$ cat config.mk
export PLATFORM = asap7
export DESIGN_NAME = cell_segmenter
export DESIGN_NICKNAME = d
export VERILOG_FILES = /design/src/rtl/cell_segmenter.sv
export SDC_FILE = /design/constraint.sdc
export NUM_CORES = 1
export LEC_CHECK = 0
export BUFFER_PORTS_ARGS = -buffer_cell BUFx2_ASAP7_75t_R
export CAP_MARGIN = 40
export CORE_MARGIN = 1
export CORE_UTILIZATION = 52
export CORNER = TC
export CTS_BUF_LIST = BUFx4_ASAP7_75t_R
export DETAILED_ROUTE_END_ITERATION = 8
export PLACE_DENSITY_LB_ADDON = 0.12
export SYNTH_ARGS = -nofsm -noshare
export SYNTH_HDL_FRONTEND = slang
export SYNTH_SLANG_ARGS = --single-unit
$ cat constraint.sdc
# times in ps, capacitances in fF
create_clock -name clk -period 470 [get_ports clk]
set_input_delay 23.5 -clock clk [delete_from_list [all_inputs] [get_ports clk]]
set_output_delay 23.5 -clock clk [all_outputs]
set_load 1 [all_outputs]
$ cat src/rtl/cell_segmenter.sv
// Splits ingress frames into 64-byte cells (four 128-bit words), zero-pads the last cell
// and emits one descriptor per frame carrying the destination portmap and cell count.
module cell_segmenter (
    input  logic         clk,
    input  logic         rstn,
    input  logic [127:0] s_data,
    input  logic         s_valid,
    input  logic         s_sof,
    input  logic         s_eof,
    input  logic [3:0]   s_portmap,
    output logic         s_ready,
    output logic [127:0] cell_data_fifo_din,
    output logic         cell_data_fifo_wr,
    output logic [15:0]  cell_ptr_fifo_din,
    output logic         cell_ptr_fifo_wr,
    input  logic         cell_bp,
    output logic         err_pulse,
    output logic [15:0]  drop_cnt
);

    localparam int unsigned DATA_W    = 128;
    localparam int unsigned PORT_W    = 4;
    localparam int unsigned IDX_W     = 2;
    localparam int unsigned CNT_W     = 6;
    localparam int unsigned DROP_W    = 16;
    localparam int unsigned MAX_CELLS = 63;

    typedef enum logic [2:0] {
        ST_IDLE,
        ST_DATA,
        ST_PAD,
        ST_PTR,
        ST_DISCARD
    } state_t;

    state_t              state;
    logic [PORT_W-1:0]   portmap;
    logic [IDX_W-1:0]    idx;      // index the next written word will occupy within its cell
    logic [CNT_W-1:0]    cnt;      // cell number of the most recently written word
    logic                trunc;
    logic                accept;

    assign accept = s_valid & s_ready;

    always_ff @(posedge clk or negedge rstn) begin
        if (!rstn) begin
            state              <= ST_IDLE;
            portmap            <= '0;
            idx                <= '0;
            cnt                <= '0;
            trunc              <= 1'b0;
            s_ready            <= 1'b0;
            cell_data_fifo_din <= '0;
            cell_data_fifo_wr  <= 1'b0;
            cell_ptr_fifo_din  <= '0;
            cell_ptr_fifo_wr   <= 1'b0;
            err_pulse          <= 1'b0;
            drop_cnt           <= '0;
        end else begin
            cell_data_fifo_wr <= 1'b0;
            cell_ptr_fifo_wr  <= 1'b0;
            err_pulse         <= 1'b0;

            case (state)
                ST_IDLE: begin
                    s_ready <= !cell_bp;
                    if (accept) begin
                        if (!s_sof) begin
                            err_pulse <= 1'b1;
                        end else if (s_portmap == '0) begin
                            // Frame with no destination is counted and swallowed
                            if (drop_cnt != {DROP_W{1'b1}})
                                drop_cnt <= drop_cnt + DROP_W'(1);
                            if (!s_eof) begin
                                state   <= ST_DISCARD;
                                s_ready <= 1'b1;
                            end
                        end else begin
                            portmap            <= s_portmap;
                            cnt                <= CNT_W'(1);
                            idx                <= IDX_W'(1);
                            trunc              <= 1'b0;
                            cell_data_fifo_din <= s_data;
                            cell_data_fifo_wr  <= 1'b1;
                            if (s_eof) begin
                                state   <= ST_PAD;
                                s_ready <= 1'b0;
                            end else begin
                                state   <= ST_DATA;
                                s_ready <= 1'b1;
                            end
                        end
                    end
                end

                ST_DATA: begin
                    if (accept) begin
                        cell_data_fifo_din <= s_data;
                        cell_data_fifo_wr  <= 1'b1;
                        idx                <= idx + IDX_W'(1);
                        if (idx == '0)
                            cnt <= cnt + CNT_W'(1);
                        if (s_eof) begin
                            s_ready <= 1'b0;
                            state   <= (idx == IDX_W'(3)) ? ST_PTR : ST_PAD;
                        end else if (idx == IDX_W'(3) && cnt == CNT_W'(MAX_CELLS)) begin
                            // Descriptor field is full: close the frame here, drop the rest
                            err_pulse <= 1'b1;
                            trunc     <= 1'b1;
                            s_ready   <= 1'b0;
                            state     <= ST_PTR;
                        end
                    end
                end

                ST_PAD: begin
                    cell_data_fifo_din <= '0;
                    cell_data_fifo_wr  <= 1'b1;
                    idx                <= idx + IDX_W'(1);
                    if (idx == IDX_W'(3))
                        state <= ST_PTR;
                end

                ST_PTR: begin
                    cell_ptr_fifo_din <= {4'b0000, portmap, 2'b00, cnt};
                    cell_ptr_fifo_wr  <= 1'b1;
                    trunc             <= 1'b0;
                    idx               <= '0;
                    if (trunc) begin
                        state   <= ST_DISCARD;
                        s_ready <= 1'b1;
                    end else begin
                        state   <= ST_IDLE;
                        s_ready <= !cell_bp;
                    end
                end

                ST_DISCARD: begin
                    s_ready <= 1'b1;
                    if (accept && s_eof) begin
                        state   <= ST_IDLE;
                        s_ready <= !cell_bp;
                    end
                end

                default: begin
                    state   <= ST_IDLE;
                    s_ready <= 1'b0;
                end
            endcase
        end
    end

endmodule

---- After elaboration in Yosys (flattened, before gate mapping) ----
Cells that the tools add are included.
operators by class
  add/subtract/negate cells ............... 3
  equal/unequal tests ..................... 18
  multiplexer cells ....................... 59
  bitwise operators ....................... 3
  reduce and logical (&&, ||, !) cells .... 18
operators by type and width
  kind                                            number
  2-to-1 mux 128 bit                              4
  one-hot mux 128 bit (3 select lines)            1
  2-to-1 mux 3 bit                                10
  2-to-1 mux 6 bit                                5
  2-to-1 mux 1 bit                                27
  != test 2 bit (second input constant)           9
  adder 16 x 1 -> 16 bit (second input constant)  1
  != test 16 bit (second input constant)          1
  one-hot mux 3 bit (5 select lines)              1
  AND reduction 5 bit                             3
  AND reduction 7 bit                             2
  one-hot mux 6 bit (2 select lines)              1
  2-to-1 mux 2 bit                                5
  one-hot mux 2 bit (4 select lines)              1
  adder 6 x 1 -> 6 bit (second input constant)    1
  == test 3 x 2 -> 1 bit (second input constant)  2
  == test 6 bit (second input constant)           1
  != test 3 bit (second input constant)           2
  one-hot mux 1 bit (3 select lines)              2
  AND reduction 6 bit                             1
  nonzero test 3 bit                              2
  one-hot mux 1 bit (5 select lines)              1
  zero test 4 bit                                 1
  AND reduction 4 bit                             1
  other kinds (14)                                16
word-level totals
  flip-flop bits (word level) ............. 174
  input port bits ......................... 138
  output and inout port bits .............. 164
  logic and storage cells ................. 113

---- Logic depth before layout (Yosys ltp) ----
Gate-level depths: netlist of the first run.
  depth in word-level cells ............... 6
  depth in mapped cells ................... 10
  depth with buffers taken out ............ 7

---- Worst setup path before layout of the first run ----
OpenSTA, ideal clock, no wires.
  kind .................................... flip-flop to flip-flop
  from .................................... register drop_cnt[1]
  to ...................................... register drop_cnt[13]
  setup time .............................. 25.2 ps
  arrival time ............................ 278.9 ps
  required time ........................... 444.8 ps
  setup slack ............................. 165.9 ps
  cell stages (with the launch flop) ...... 6
  buffers on the path ..................... 0
  clock period less this slack ............ 304.1 ps
  path through ............................ DFFASRHQNx1 OR5x1 OR2x2 OR4x1 OR4x1 XNOR2x1
between the ends
  cells in the longest elaborated chain, start to end .. 2
  elaborated cells between the ends (all ways) .. 3
  classes of those cells .................. add/sub (1); eq/ne (1); reduce/logical (1)
RTL lines
  item                                                            line  RTL
  start, declared                                                 18    output logic [15:0] drop_cnt
  start signal, assigned                                          73    drop_cnt <= drop_cnt + DROP_W'(1);
  branches (longest 2 deep; another with adder 16 x 1 -> 16 bit)  --
Parallel ways; which one is timed is not known.
A chain may end at the register's enable or synchronous reset.

---- Worst setup path in the final report of the first run ----
  from .................................... register state[1]
  to ...................................... register cell_data_fifo_din[107]
between the ends
  cells in the longest elaborated chain, start to end .. 3
  elaborated cells between the ends (all ways) .. 10
  classes of those cells .................. eq/ne (6); mux (1); reduce/logical (3)
RTL lines
  item                                                                  line  RTL
  start, declared                                                       36    state_t state;
  start signal, assigned                                                105   state <= (idx == IDX_W'(3)) ? ST_PTR : ST_PAD;
  == test 3 x 1 -> 1 bit (tied with other cells)                        64    case (state)
  != test 2 bit (no source line) or nonzero test 3 bit (tied branches)  --
  AND reduction 5 bit (no source line)                                  --
  end signal, assigned                                                  83    cell_data_fifo_din <= s_data;
  end signal, assigned                                                  98    cell_data_fifo_din <= s_data;
  end, declared                                                         12    output logic [127:0] cell_data_fifo_din,
Several ways; a longest one is shown, not always the timed one.

==> flow_metrics.env, run 1 <==
export IMPL_path_delay_family="flip-flops"
export IMPL_cp_slowest_stage_delay_ps=99
export IMPL_vias=10600
export IMPL_synth_top_area_frac=0.5635
export IMPL_coreArea_sq_um=222.1
export IMPL_drc=0
export IMPL_skew_ps=5.901
export IMPL_cp_end_kind="flip-flop"
export IMPL_ant_nets=0
export IMPL_postSynthCellCount=817
export IMPL_synth_area_sq_um=117.0
export IMPL_ys_types=34
export IMPL_max_freq_mhz=2418
export IMPL_viasPerCell=6.377
export IMPL_crit_chain="NAND3x1, OR2x2, OA21x2, NAND2x1, BUFx6f, AO21x1"
export IMPL_leakagePower_nw=117.7
export IMPL_final_min_clock_period_ps=413.6
export IMPL_hp_class="primary input to flip-flop"
export IMPL_r2r_start="state[1]"
export IMPL_setup_violations=0
export IMPL_path_buf_inv=1
export IMPL_cts_root_buf="BUFx4"
export IMPL_critical_path_startpoint_type="flip-flop"
export IMPL_numCtsBuffers=17
export IMPL_power_frac_seq=0.376
export IMPL_finalCritPeriodShare=0.8801
export IMPL_holdPathEnd="cell_data_fifo_din[100]"
export IMPL_status="finished clean"
export IMPL_drv_cap=0
export IMPL_placed_area_sq_um=146.7
export IMPL_wl_um=3133
export IMPL_ctsHtreeMaxLevel=4
export IMPL_holdPathStages=5
export IMPL_antennaDiodeCount=0
export IMPL_p_switching_w=0.0007538
export IMPL_start_util=0.5269
export IMPL_cp_max_fo=128
export IMPL_first_pass_iters=4
export IMPL_r2r_end="cell_data_fifo_din[107]"
export IMPL_peakVddDrop_v=0.004138
export IMPL_track_usage=0.1305
export IMPL_clk_latency_ps=78
export IMPL_yosys_area_top_type="DFFASRHQNx1"
export IMPL_power_frac_comb=0.500
export IMPL_ys_seq_area_frac=0.5635
export IMPL_crit_required_ps=539
export IMPL_grt_ovfl_total=0
export IMPL_ys_warn_count=1
export IMPL_io_pins=302
export IMPL_ff2ff_setup_slack_ps=56
export IMPL_rows=55
export IMPL_whs_ps=4.889
export IMPL_clock_sinks=174
export IMPL_relSlewSlack=0.06284
export IMPL_cts_tree="built"
export IMPL_area_delta_synth_final_pct=45.59
export IMPL_startpoint="state[1]"
export IMPL_crit_slowest_cell="DFFASRHQNx1"
export IMPL_clkTransAtPathRegs_ps=31
export IMPL_drtIter0Drc=210
export IMPL_clk_path_buf_depth=2
export IMPL_pwr_share_clk=0.124
export IMPL_worst_slew_pin_slew_ps=299.9
export IMPL_ys_ff_latch=174
export IMPL_port_buffer_count=295
export IMPL_final_setup_tns_ps=0
export IMPL_critPathKind="flip-flop to flip-flop"
export IMPL_finalHoldViolCount=0
export IMPL_crit_arrival_ps=483
export IMPL_layout_nets=1677
export IMPL_switching_share=0.3738
export IMPL_hold_start="s_data[100]"
export IMPL_drive_above_1_share=0.4265
export IMPL_gp_routability_congestion=0.5762
export IMPL_powerDensity_mw_per_mm2=11830
export IMPL_grt_max_degree=129
export IMPL_slew_viol_final=0
export IMPL_dp_hpwl_um=2003
export IMPL_grt_pass1_wl_um=4847
export IMPL_wl_per_cell_um=1.885
export IMPL_rr_worst_depth=6
export IMPL_die_height_um=17.00
export IMPL_rsz0062_at_grt="no"
export IMPL_syn_avg_cell_area_sq_um=0.1433
export IMPL_synth_area_leaders="DFFASRHQNx1 (56%), AO21x1 (10%), AND3x1 (9.8%)"
export IMPL_p_int_w=0.001263
export IMPL_finalInstanceArea_sq_um=170.4
export IMPL_fp_dieW_um=17.00
export IMPL_postCtsSetupBuffers=0
export IMPL_grt_pass1_vias=9914
export IMPL_die_area_sq_um=289.1
export IMPL_total_power_w=0.002017
==> power groups by stage <==
stage	clock (W)	sequential, W	combinational [W]
5_1_grt	0.000265	0.000766	0.00105
3_3_place_gp	0	0.000770	0.000938
3_5_place_dp	0	0.000772	0.000945
4_1_cts	0.000253	0.000758	0.000994
2_1_floorplan	0	0.000761	0.000682
6_report	0.000250	0.000758	0.00101
==> how the worst max path moves through the flow <==
stage	end	slack, ps	depth (start not counted)
global placement	cell_data_fifo_din[69]	110	8
global route	cell_data_fifo_din[108]	55	6
finish	cell_data_fifo_din[107]	56	6
floorplan	drop_cnt[13]	166	5
detailed placement	cell_data_fifo_din[13]	102	8
CTS	cell_data_fifo_din[13]	99	8
==> registers in the layout, summed over array words and instances (netlist names) <==
| signal | cells |
|---|---|
| portmap | 4 |
| drop_cnt | 16 |
| idx | 2 |
| err_pulse | 1 |
| cell_ptr_fifo_din | 10 |
| cell_data_fifo_din | 128 |
| cell_ptr_fifo_wr | 1 |
| trunc | 1 |
| cnt | 6 |
| s_ready | 1 |
| cell_data_fifo_wr | 1 |
| state | 3 |
==> per-layer routing <==
metal / vias up / wire length [um] / GRT usage / part of all wire
M2: 5525 / 926 / 0.2743 / 0.30
M6: 2 / 0 / 0 / 0
M4: 219 / 421 / 0.04111 / 0.13
M1: 3874 / - / - / -
M3: 975 / 1591 / 0.2792 / 0.51
M7: - / 0 / 0 / 0
M5: 4 / 193 / 0.04544 / 0.062
==> cells in the final DEF, fill, tap and decap left out, drive strengths merged, types with 11 or more instances in the layout <==
cell         n
XNOR2       11
OR3         13
INV        184
BUF        597
NAND2       26
AND3       131
OA21        23
DFFASRHQN  174
AO21       140
NOR2        13
TIEHI      174
==> worst register-to-register path, stage by stage, from the launching register on <==
cell,delay (ps)
DFFASRHQNx1,99
NAND3x1,49
OR2x2,33
OA21x2,25
NAND2x1,16
BUFx6f,43
AO21x1,141
==> cell families (layout without fill, tap and decap cells) <==
logic type | count (synthesis) | count (layout) | synth area share
AO/OA/AOI/OAI | 185 | 185 | 0.1510
XOR/XNOR | 11 | 11 | 0.01570
adder cells (fa/ha/maj) | 1 | 1 | 0.001121
buffers and inverters | 227 | 784 | 0.1010
flip-flops | 174 | 174 | 0.5635
other | 2 | 180 | 0.0007474
AND/OR/NAND/NOR | 217 | 217 | 0.1669
==> synth_stat cells <==
library cell and count:
DFFASRHQNx1 174, INVx1 171, AO21x1 140, AND3x1 131
BUFx2 40, NAND2x1 26, OA21x2 23, BUFx3 14
NOR2x1 13, OR3x1 13, AND2x2 8, AOI21x1 8
OR4x1 7, OR2x2 6, XNOR2x2 6, XNOR2x1 5
AND4x1 4, OAI21x1 4, OAI22x1 4, OR5x1 4
AO211x2 2, NOR3x1 2, AND5x1 1, AO221x1 1
AOI22x1 1, BUFx6f 1, INVx2 1, MAJx2 1
NAND3x1 1, OA211x2 1, OA31x2 1, OR4x2 1
TIEHIx1 1, TIELOx1 1
==> stage by stage <==
step | util | setup slack (ps) | cells
after floorplan | - | 165.9 | 995
after global placement | 0.6603 | 109.8 | 1356
after detailed placement | 0.6603 | 102.4 | 1356
after CTS | 0.7669 | 99.08 | 1661
after global routing | 0.7672 | 55.18 | 1662
final | 0.7672 | 56.37 | 1662
==> what timing repair did <==
item | in CTS | in global routing
endpoints found under the setup margin | 0 | 0
hold endpoints to repair | 196 | 8
resized for setup | 0 | 0
hold buffers | 273 | 1
==> area by class of cell <==
class / instances / area, sq um
repair buffers: 580 / 42.88
flip-flops and latches: 174 / 65.96
inverters: 172 / 7.552
fillers: 1069 / 51.72
tie cells: 180 / 7.873
clock buffers: 17 / 1.735
clock inverters: 15 / 2.027
well taps: 110 / 3.208
multi-input cells: 414 / 39.18
(Power assumes the default switching activity.)
==> run 2, diff against run 1 <==
Settings changed: CAP_MARGIN 40 to not set.
Clock period 470 ps to 500 ps, I/O delays scaled along.
==> run 2 against run 1 <==
- critical endpoint is now cell_data_fifo_din[30]
- hold slack better by 2.0 ps
- largest cell class unchanged
- design area barely moved
- power decreased by 5.9%
- combinational power decreased by 7%
- utilization about the same
- critical path depth unchanged
- cell count is essentially flat
- sequential power fell by 5.3%
- non-clock buffer count unchanged
- sequential share of layout area about the same
==> flow_metrics.env, run 2 (same netlist as run 1, synthesis figures left out) <==
export IMPL_first_pass_iters=4
export IMPL_drv_cap=0
export IMPL_grt_ovfl_total=0
export IMPL_antennaDiodeCount=0
export IMPL_grt_pass1_wl_um=4883
export IMPL_dp_cells=1354
export IMPL_final_min_clock_period_ps=450.1
export IMPL_fin_cells=1661
export IMPL_rsz0062_at_grt="no"
export IMPL_vias=10490
export IMPL_gp_routability_congestion=0.5724
export IMPL_max_freq_mhz=2222
export IMPL_status="finished clean"
export IMPL_final_cell_mix="BUFx2 (570), DFFASRHQNx1 (174), TIEHIx1 (174), INVx1 (171), AO21x1 (140)"
export IMPL_regMostFlops="cell_data_fifo_din"
export IMPL_cts_resized=0
export IMPL_critical_path_startpoint_type="flip-flop"
export IMPL_finalInstanceArea_sq_um=170.4
export IMPL_powerDensity_mw_per_mm2=11130
export IMPL_crit_chain="INVx1, OA211x2, OA21x2, NAND2x1, BUFx6f, AO21x1"
export IMPL_total_power_w=0.001897
export IMPL_die_area_sq_um=289.1
export IMPL_finalCritPeriodShare=0.9001
export IMPL_ant_nets=0
export IMPL_fp_dieW_um=17.00
export IMPL_area_delta_synth_final_pct=45.62
export IMPL_cp_max_fo=128
export IMPL_numCtsBuffers=17
export IMPL_cts_tree="built"
export IMPL_port_buffer_count=295
export IMPL_placed_area_sq_um=146.5
export IMPL_crit_slowest_cell="DFFASRHQNx1"
export IMPL_cp_slowest_stage_delay_ps=105
export IMPL_hp_class="primary input to flip-flop"
export IMPL_clkTransAtPathRegs_ps=31
export IMPL_grt_max_degree=129
export IMPL_finalHoldViolCount=0
export IMPL_ctsHtreeMaxLevel=4
export IMPL_worst_slew_pin_slew_ps=302.7
export IMPL_crit_arrival_ps=509
export IMPL_drtIter0Drc=306
export IMPL_critPathKind="flip-flop to flip-flop"
export IMPL_leakagePower_nw=117.4
export IMPL_grt_pass1_vias=9943
export IMPL_final_common_cell="BUFx2"
export IMPL_path_buf_inv=2
export IMPL_clock_sinks=174
export IMPL_clk_path_buf_depth=2
export IMPL_viasPerCell=6.314
export IMPL_drive_above_1_share=0.4262
export IMPL_skew_ps=6.051
export IMPL_coreArea_sq_um=222.1
export IMPL_dp_hpwl_um=2026
export IMPL_slew_viol_final=0
export IMPL_track_usage=0.1315
export IMPL_die_height_um=17.00
export IMPL_largest_register_ff_count=128
export IMPL_drc=0
export IMPL_relSlewSlack=0.05404
export IMPL_clk_latency_ps=77
export IMPL_layout_nets=1677
export IMPL_crit_required_ps=559
export IMPL_io_pins=302
export IMPL_largestRegisters="cell_data_fifo_din (128), drop_cnt (16), cell_ptr_fifo_din (10)"
export IMPL_rows=55
export IMPL_path_delay_family="compound AO/OA/AOI/OAI gates"
export IMPL_cts_root_buf="BUFx4"
export IMPL_wl_um=3127
export IMPL_final_setup_tns_ps=0
export IMPL_peakVddDrop_v=0.004749
export IMPL_cp_end_kind="flip-flop"
export IMPL_n_fill_cell=1060
export IMPL_setup_violations=0
export IMPL_start_util=0.5269
export IMPL_wl_per_cell_um=1.883
run 2: changes by cell type in the layout (fill, tap and decap cells not counted), sizes merged:
cell | before | now
BUF | 597 | 598
INV | 184 | 182
run 2: final cells by class:
cell class              instances  area [sq um]  area share
clock inverters                13         1.983     0.01163
multi-input cells             414         39.18      0.2299
clock buffers                  18         1.837     0.01078
repair buffers                580         42.85      0.2514
tie cells                     180         7.873     0.04619
inverters                     172         7.552     0.04431
well taps                     110         3.208     0.01882
flip-flops and latches        174         65.96      0.3870
run 2: report_power, final:
group	internal, W	switching [W]
sequential	0.000642	0.0000761
combinational	0.000467	0.000473
clock	0.0000811	0.000158
run 2: path summary, 6_finish.rpt:
check	from	to	slack, ps	cells after the start
max	state[0]	cell_data_fifo_din[30]	50	6
max in group asynchronous	rstn	cnt[2]	367	5
min reg2reg	drop_cnt[15]	drop_cnt[15]	59	1
min	s_data[87]	cell_data_fifo_din[87]	7	5
min in group asynchronous	rstn	cell_data_fifo_din[31]	17	4
max reg2reg	state[0]	cell_data_fifo_din[30]	50	6
run 2: stage by stage:
step	hold slack [ps]	util	setup slack, ps
global route	0.3443	0.7673	52.57
global placement	51.71	0.6595	97.35
detailed placement	52.05	0.6595	90.62
finish	6.938	0.7673	49.94
floorplan	3.837	-	195.9
CTS	3.186	0.7670	87.84
run 2: what timing repair did:
action	in CTS	in global routing
endpoints found under the hold margin	210	2
hold buffers	275	1
setup buffers	0	0
run 2: per-layer routing:
metal	vias up	wire, um	GRT usage
M1	3870	-	-
M7	-	0	0
M3	952	1551	0.2719
M6	0	0	0
M2	5457	937	0.2869
M4	208	442	0.04084
M5	0	196	0.04858
run 2: worst min-delay path: cells and delay by family:
kind / cells / cell delay (ps)
AOI/OAI and AO/OA: 1 / 17
and+or+nand+nor: 1 / 13
buffers and inverters: 3 / 49
==> run 3, diff against run 2 <==
Settings changed: CORE_UTILIZATION 52 to 50.
==> run 3 against run 2 <==
- utilization fell by 2.9 points
- first-iteration DRC count down 20%
- clock skew grew 2.4 ps
- sequential power about the same
- clock power is 5% lower
- global-route usage is 0.65 points lower
- power down 0.68%
- non-clock buffer count increased by 2
- die area rose by 3.5%
- fmax up 2.0%
- largest cell class unchanged
- largest power group unchanged
==> flow_metrics.env, run 3 (same netlist as run 1, synthesis figures left out) <==
export IMPL_die_height_um=17.30
export IMPL_status="finished clean"
export IMPL_pwr_share_clk=0.121
export IMPL_area_delta_synth_final_pct=45.17
export IMPL_hold_start="s_data[64]"
export IMPL_track_usage=0.1250
export IMPL_slew_viol_final=0
export IMPL_first_pass_iters=4
export IMPL_rsz0062_at_grt="no"
export IMPL_gp_routability_congestion=0.5731
export IMPL_io_pins=302
export IMPL_ctsHtreeMaxLevel=4
export IMPL_port_buffer_count=295
export IMPL_peakVddDrop_v=0.004024
export IMPL_p_int_w=0.001184
export IMPL_wl_um=3120
export IMPL_grt_pass1_wl_um=4880
export IMPL_holdPathStages=5
export IMPL_crit_arrival_ps=501
export IMPL_setup_violations=0
export IMPL_finalHoldViolCount=0
export IMPL_clock_sinks=174
export IMPL_crit_required_ps=559
export IMPL_drive_above_1_share=0.4265
export IMPL_clkTransAtPathRegs_ps=32
export IMPL_cts_root_buf="BUFx4"
export IMPL_relSlewSlack=0.1394
export IMPL_finalCritPeriodShare=0.8825
export IMPL_grt_ovfl_total=0
export IMPL_viasPerCell=6.309
export IMPL_layout_nets=1679
export IMPL_wl_per_cell_um=1.875
export IMPL_cp_end_kind="flip-flop"
export IMPL_worst_slew_pin_slew_ps=275.4
export IMPL_switching_share=0.3717
export IMPL_powerDensity_mw_per_mm2=11090
export IMPL_die_area_sq_um=299.3
export IMPL_leakagePower_nw=117.0
export IMPL_dp_hpwl_um=2023
export IMPL_critical_path_startpoint_type="flip-flop"
export IMPL_hold_buffers=275
export IMPL_ff2ff_setup_slack_ps=59
export IMPL_max_freq_mhz=2266
export IMPL_clk_latency_ps=79
export IMPL_start_util=0.5084
export IMPL_drv_cap=0
export IMPL_grt_pass1_vias=9971
export IMPL_cts_tree="built"
export IMPL_power_frac_seq=0.381
export IMPL_clk_path_buf_depth=2
export IMPL_skew_ps=8.496
export IMPL_regMostFlops="cell_data_fifo_din"
export IMPL_grt_max_degree=129
export IMPL_coreArea_sq_um=230.2
export IMPL_vias=10500
export IMPL_fp_dieW_um=17.30
export IMPL_cp_max_fo=128
export IMPL_final_min_clock_period_ps=441.3
export IMPL_rr_worst_depth=6
export IMPL_p_switching_w=0.0007003
export IMPL_final_setup_tns_ps=0
export IMPL_drc=0
export IMPL_antennaDiodeCount=0
export IMPL_final_common_cell="BUFx2"
export IMPL_critPathKind="flip-flop to flip-flop"
export IMPL_final_cell_mix="BUFx2 (570), DFFASRHQNx1 (174), TIEHIx1 (174), INVx1 (171), AO21x1 (140)"
export IMPL_rows=56
export IMPL_final_core_util=0.7380
export IMPL_postCtsSetupBuffers=0
export IMPL_drtIter0Drc=246
export IMPL_startpoint="state[0]"
export IMPL_power_frac_comb=0.498
export IMPL_numCtsBuffers=17
export IMPL_largest_register_ff_count=128
export IMPL_holdPathEnd="cell_data_fifo_din[64]"
export IMPL_r2r_start="state[0]"
export IMPL_ant_nets=0
export IMPL_r2r_end="cell_data_fifo_din[77]"
export IMPL_largestRegisters="cell_data_fifo_din (128), drop_cnt (16), cell_ptr_fifo_din (10)"
export IMPL_hp_class="primary input to flip-flop"
==> run 3: changes by cell type in the layout (fill, tap and decap cells not counted) <==
| cell | before | now |
|---|---|---|
| BUFx10 | 1 | 0 |
| BUFx3 | 3 | 6 |
| BUFx6f | 5 | 4 |
| BUFx8 | 0 | 1 |
| CKINVDCx6p67 | 2 | 0 |
| INVx3 | 2 | 4 |
| INVx4 | 2 | 3 |
| INVx5 | 3 | 1 |
==> run 3: routing by layer <==
metal	GRT usage	wire length, um	up-vias
M3	0.2602	1549	894
M5	0.04945	201	0
M7	0	0	-
M1	-	-	3873
M2	0.2639	990	5520
M4	0.04063	379	211
M6	0	0	0
==> run 3: worst max-delay path by stage <==
stage	end	slack, ps	cells after the start
global route	cell_data_fifo_din[77]	53	6
finish	cell_data_fifo_din[77]	59	6
floorplan	drop_cnt[13]	196	5
CTS	cell_data_fifo_din[77]	83	8
global placement	cell_data_fifo_din[91]	94	8
detailed placement	cell_data_fifo_din[77]	86	8
==> run 3: cell type report <==
cell class	instances	area (sq um)
Clock buffer	18	1.837
Tie cell	180	7.873
Timing Repair Buffer	582	42.94
Multi-Input combinational cell	414	39.18
Clock inverter	12	1.312
Tap cell	112	3.266
Inverter	172	7.552
Fill cell	1138	60.33
Sequential cell	174	65.96
==> run 3: stage by stage <==
| stage | instance area [sq um] | hold WS (ps) | setup slack, ps | total power [W] | instances |
|---|---|---|---|---|---|
| 2_1_floorplan | 124.8 | 3.837 | 195.9 | 0.001356 | 995 |
| 3_3_place_gp | 146.5 | 51.11 | 93.92 | 0.001602 | 1357 |
| 3_5_place_dp | 146.5 | 52.15 | 86.38 | 0.001611 | 1357 |
| 4_1_cts | 169.8 | 2.790 | 83.06 | 0.001875 | 1662 |
| 5_1_grt | 169.9 | 1.205 | 53.26 | 0.001949 | 1664 |
| 6_report | 169.9 | 4.230 | 58.74 | 0.001884 | 1664 |
==> run 3: worst max-delay path: stages (launching register included) <==
cell	delay, ps
DFFASRHQNx1	105
INVx1	50
OA211x2	45
OA21x2	27
NAND2x1	23
BUFx6f	43
AO21x1	48
==> run 3: power by group through the flow <==
stage / registers, W / clock network (W) / logic [W]
after floorplan: 0.000716 / 0 / 0.000641
after global placement: 0.000728 / 0 / 0.000875
after detailed placement: 0.000730 / 0 / 0.000881
after CTS: 0.000717 / 0.000230 / 0.000928
after global routing: 0.000726 / 0.000242 / 0.000980
final: 0.000717 / 0.000228 / 0.000939
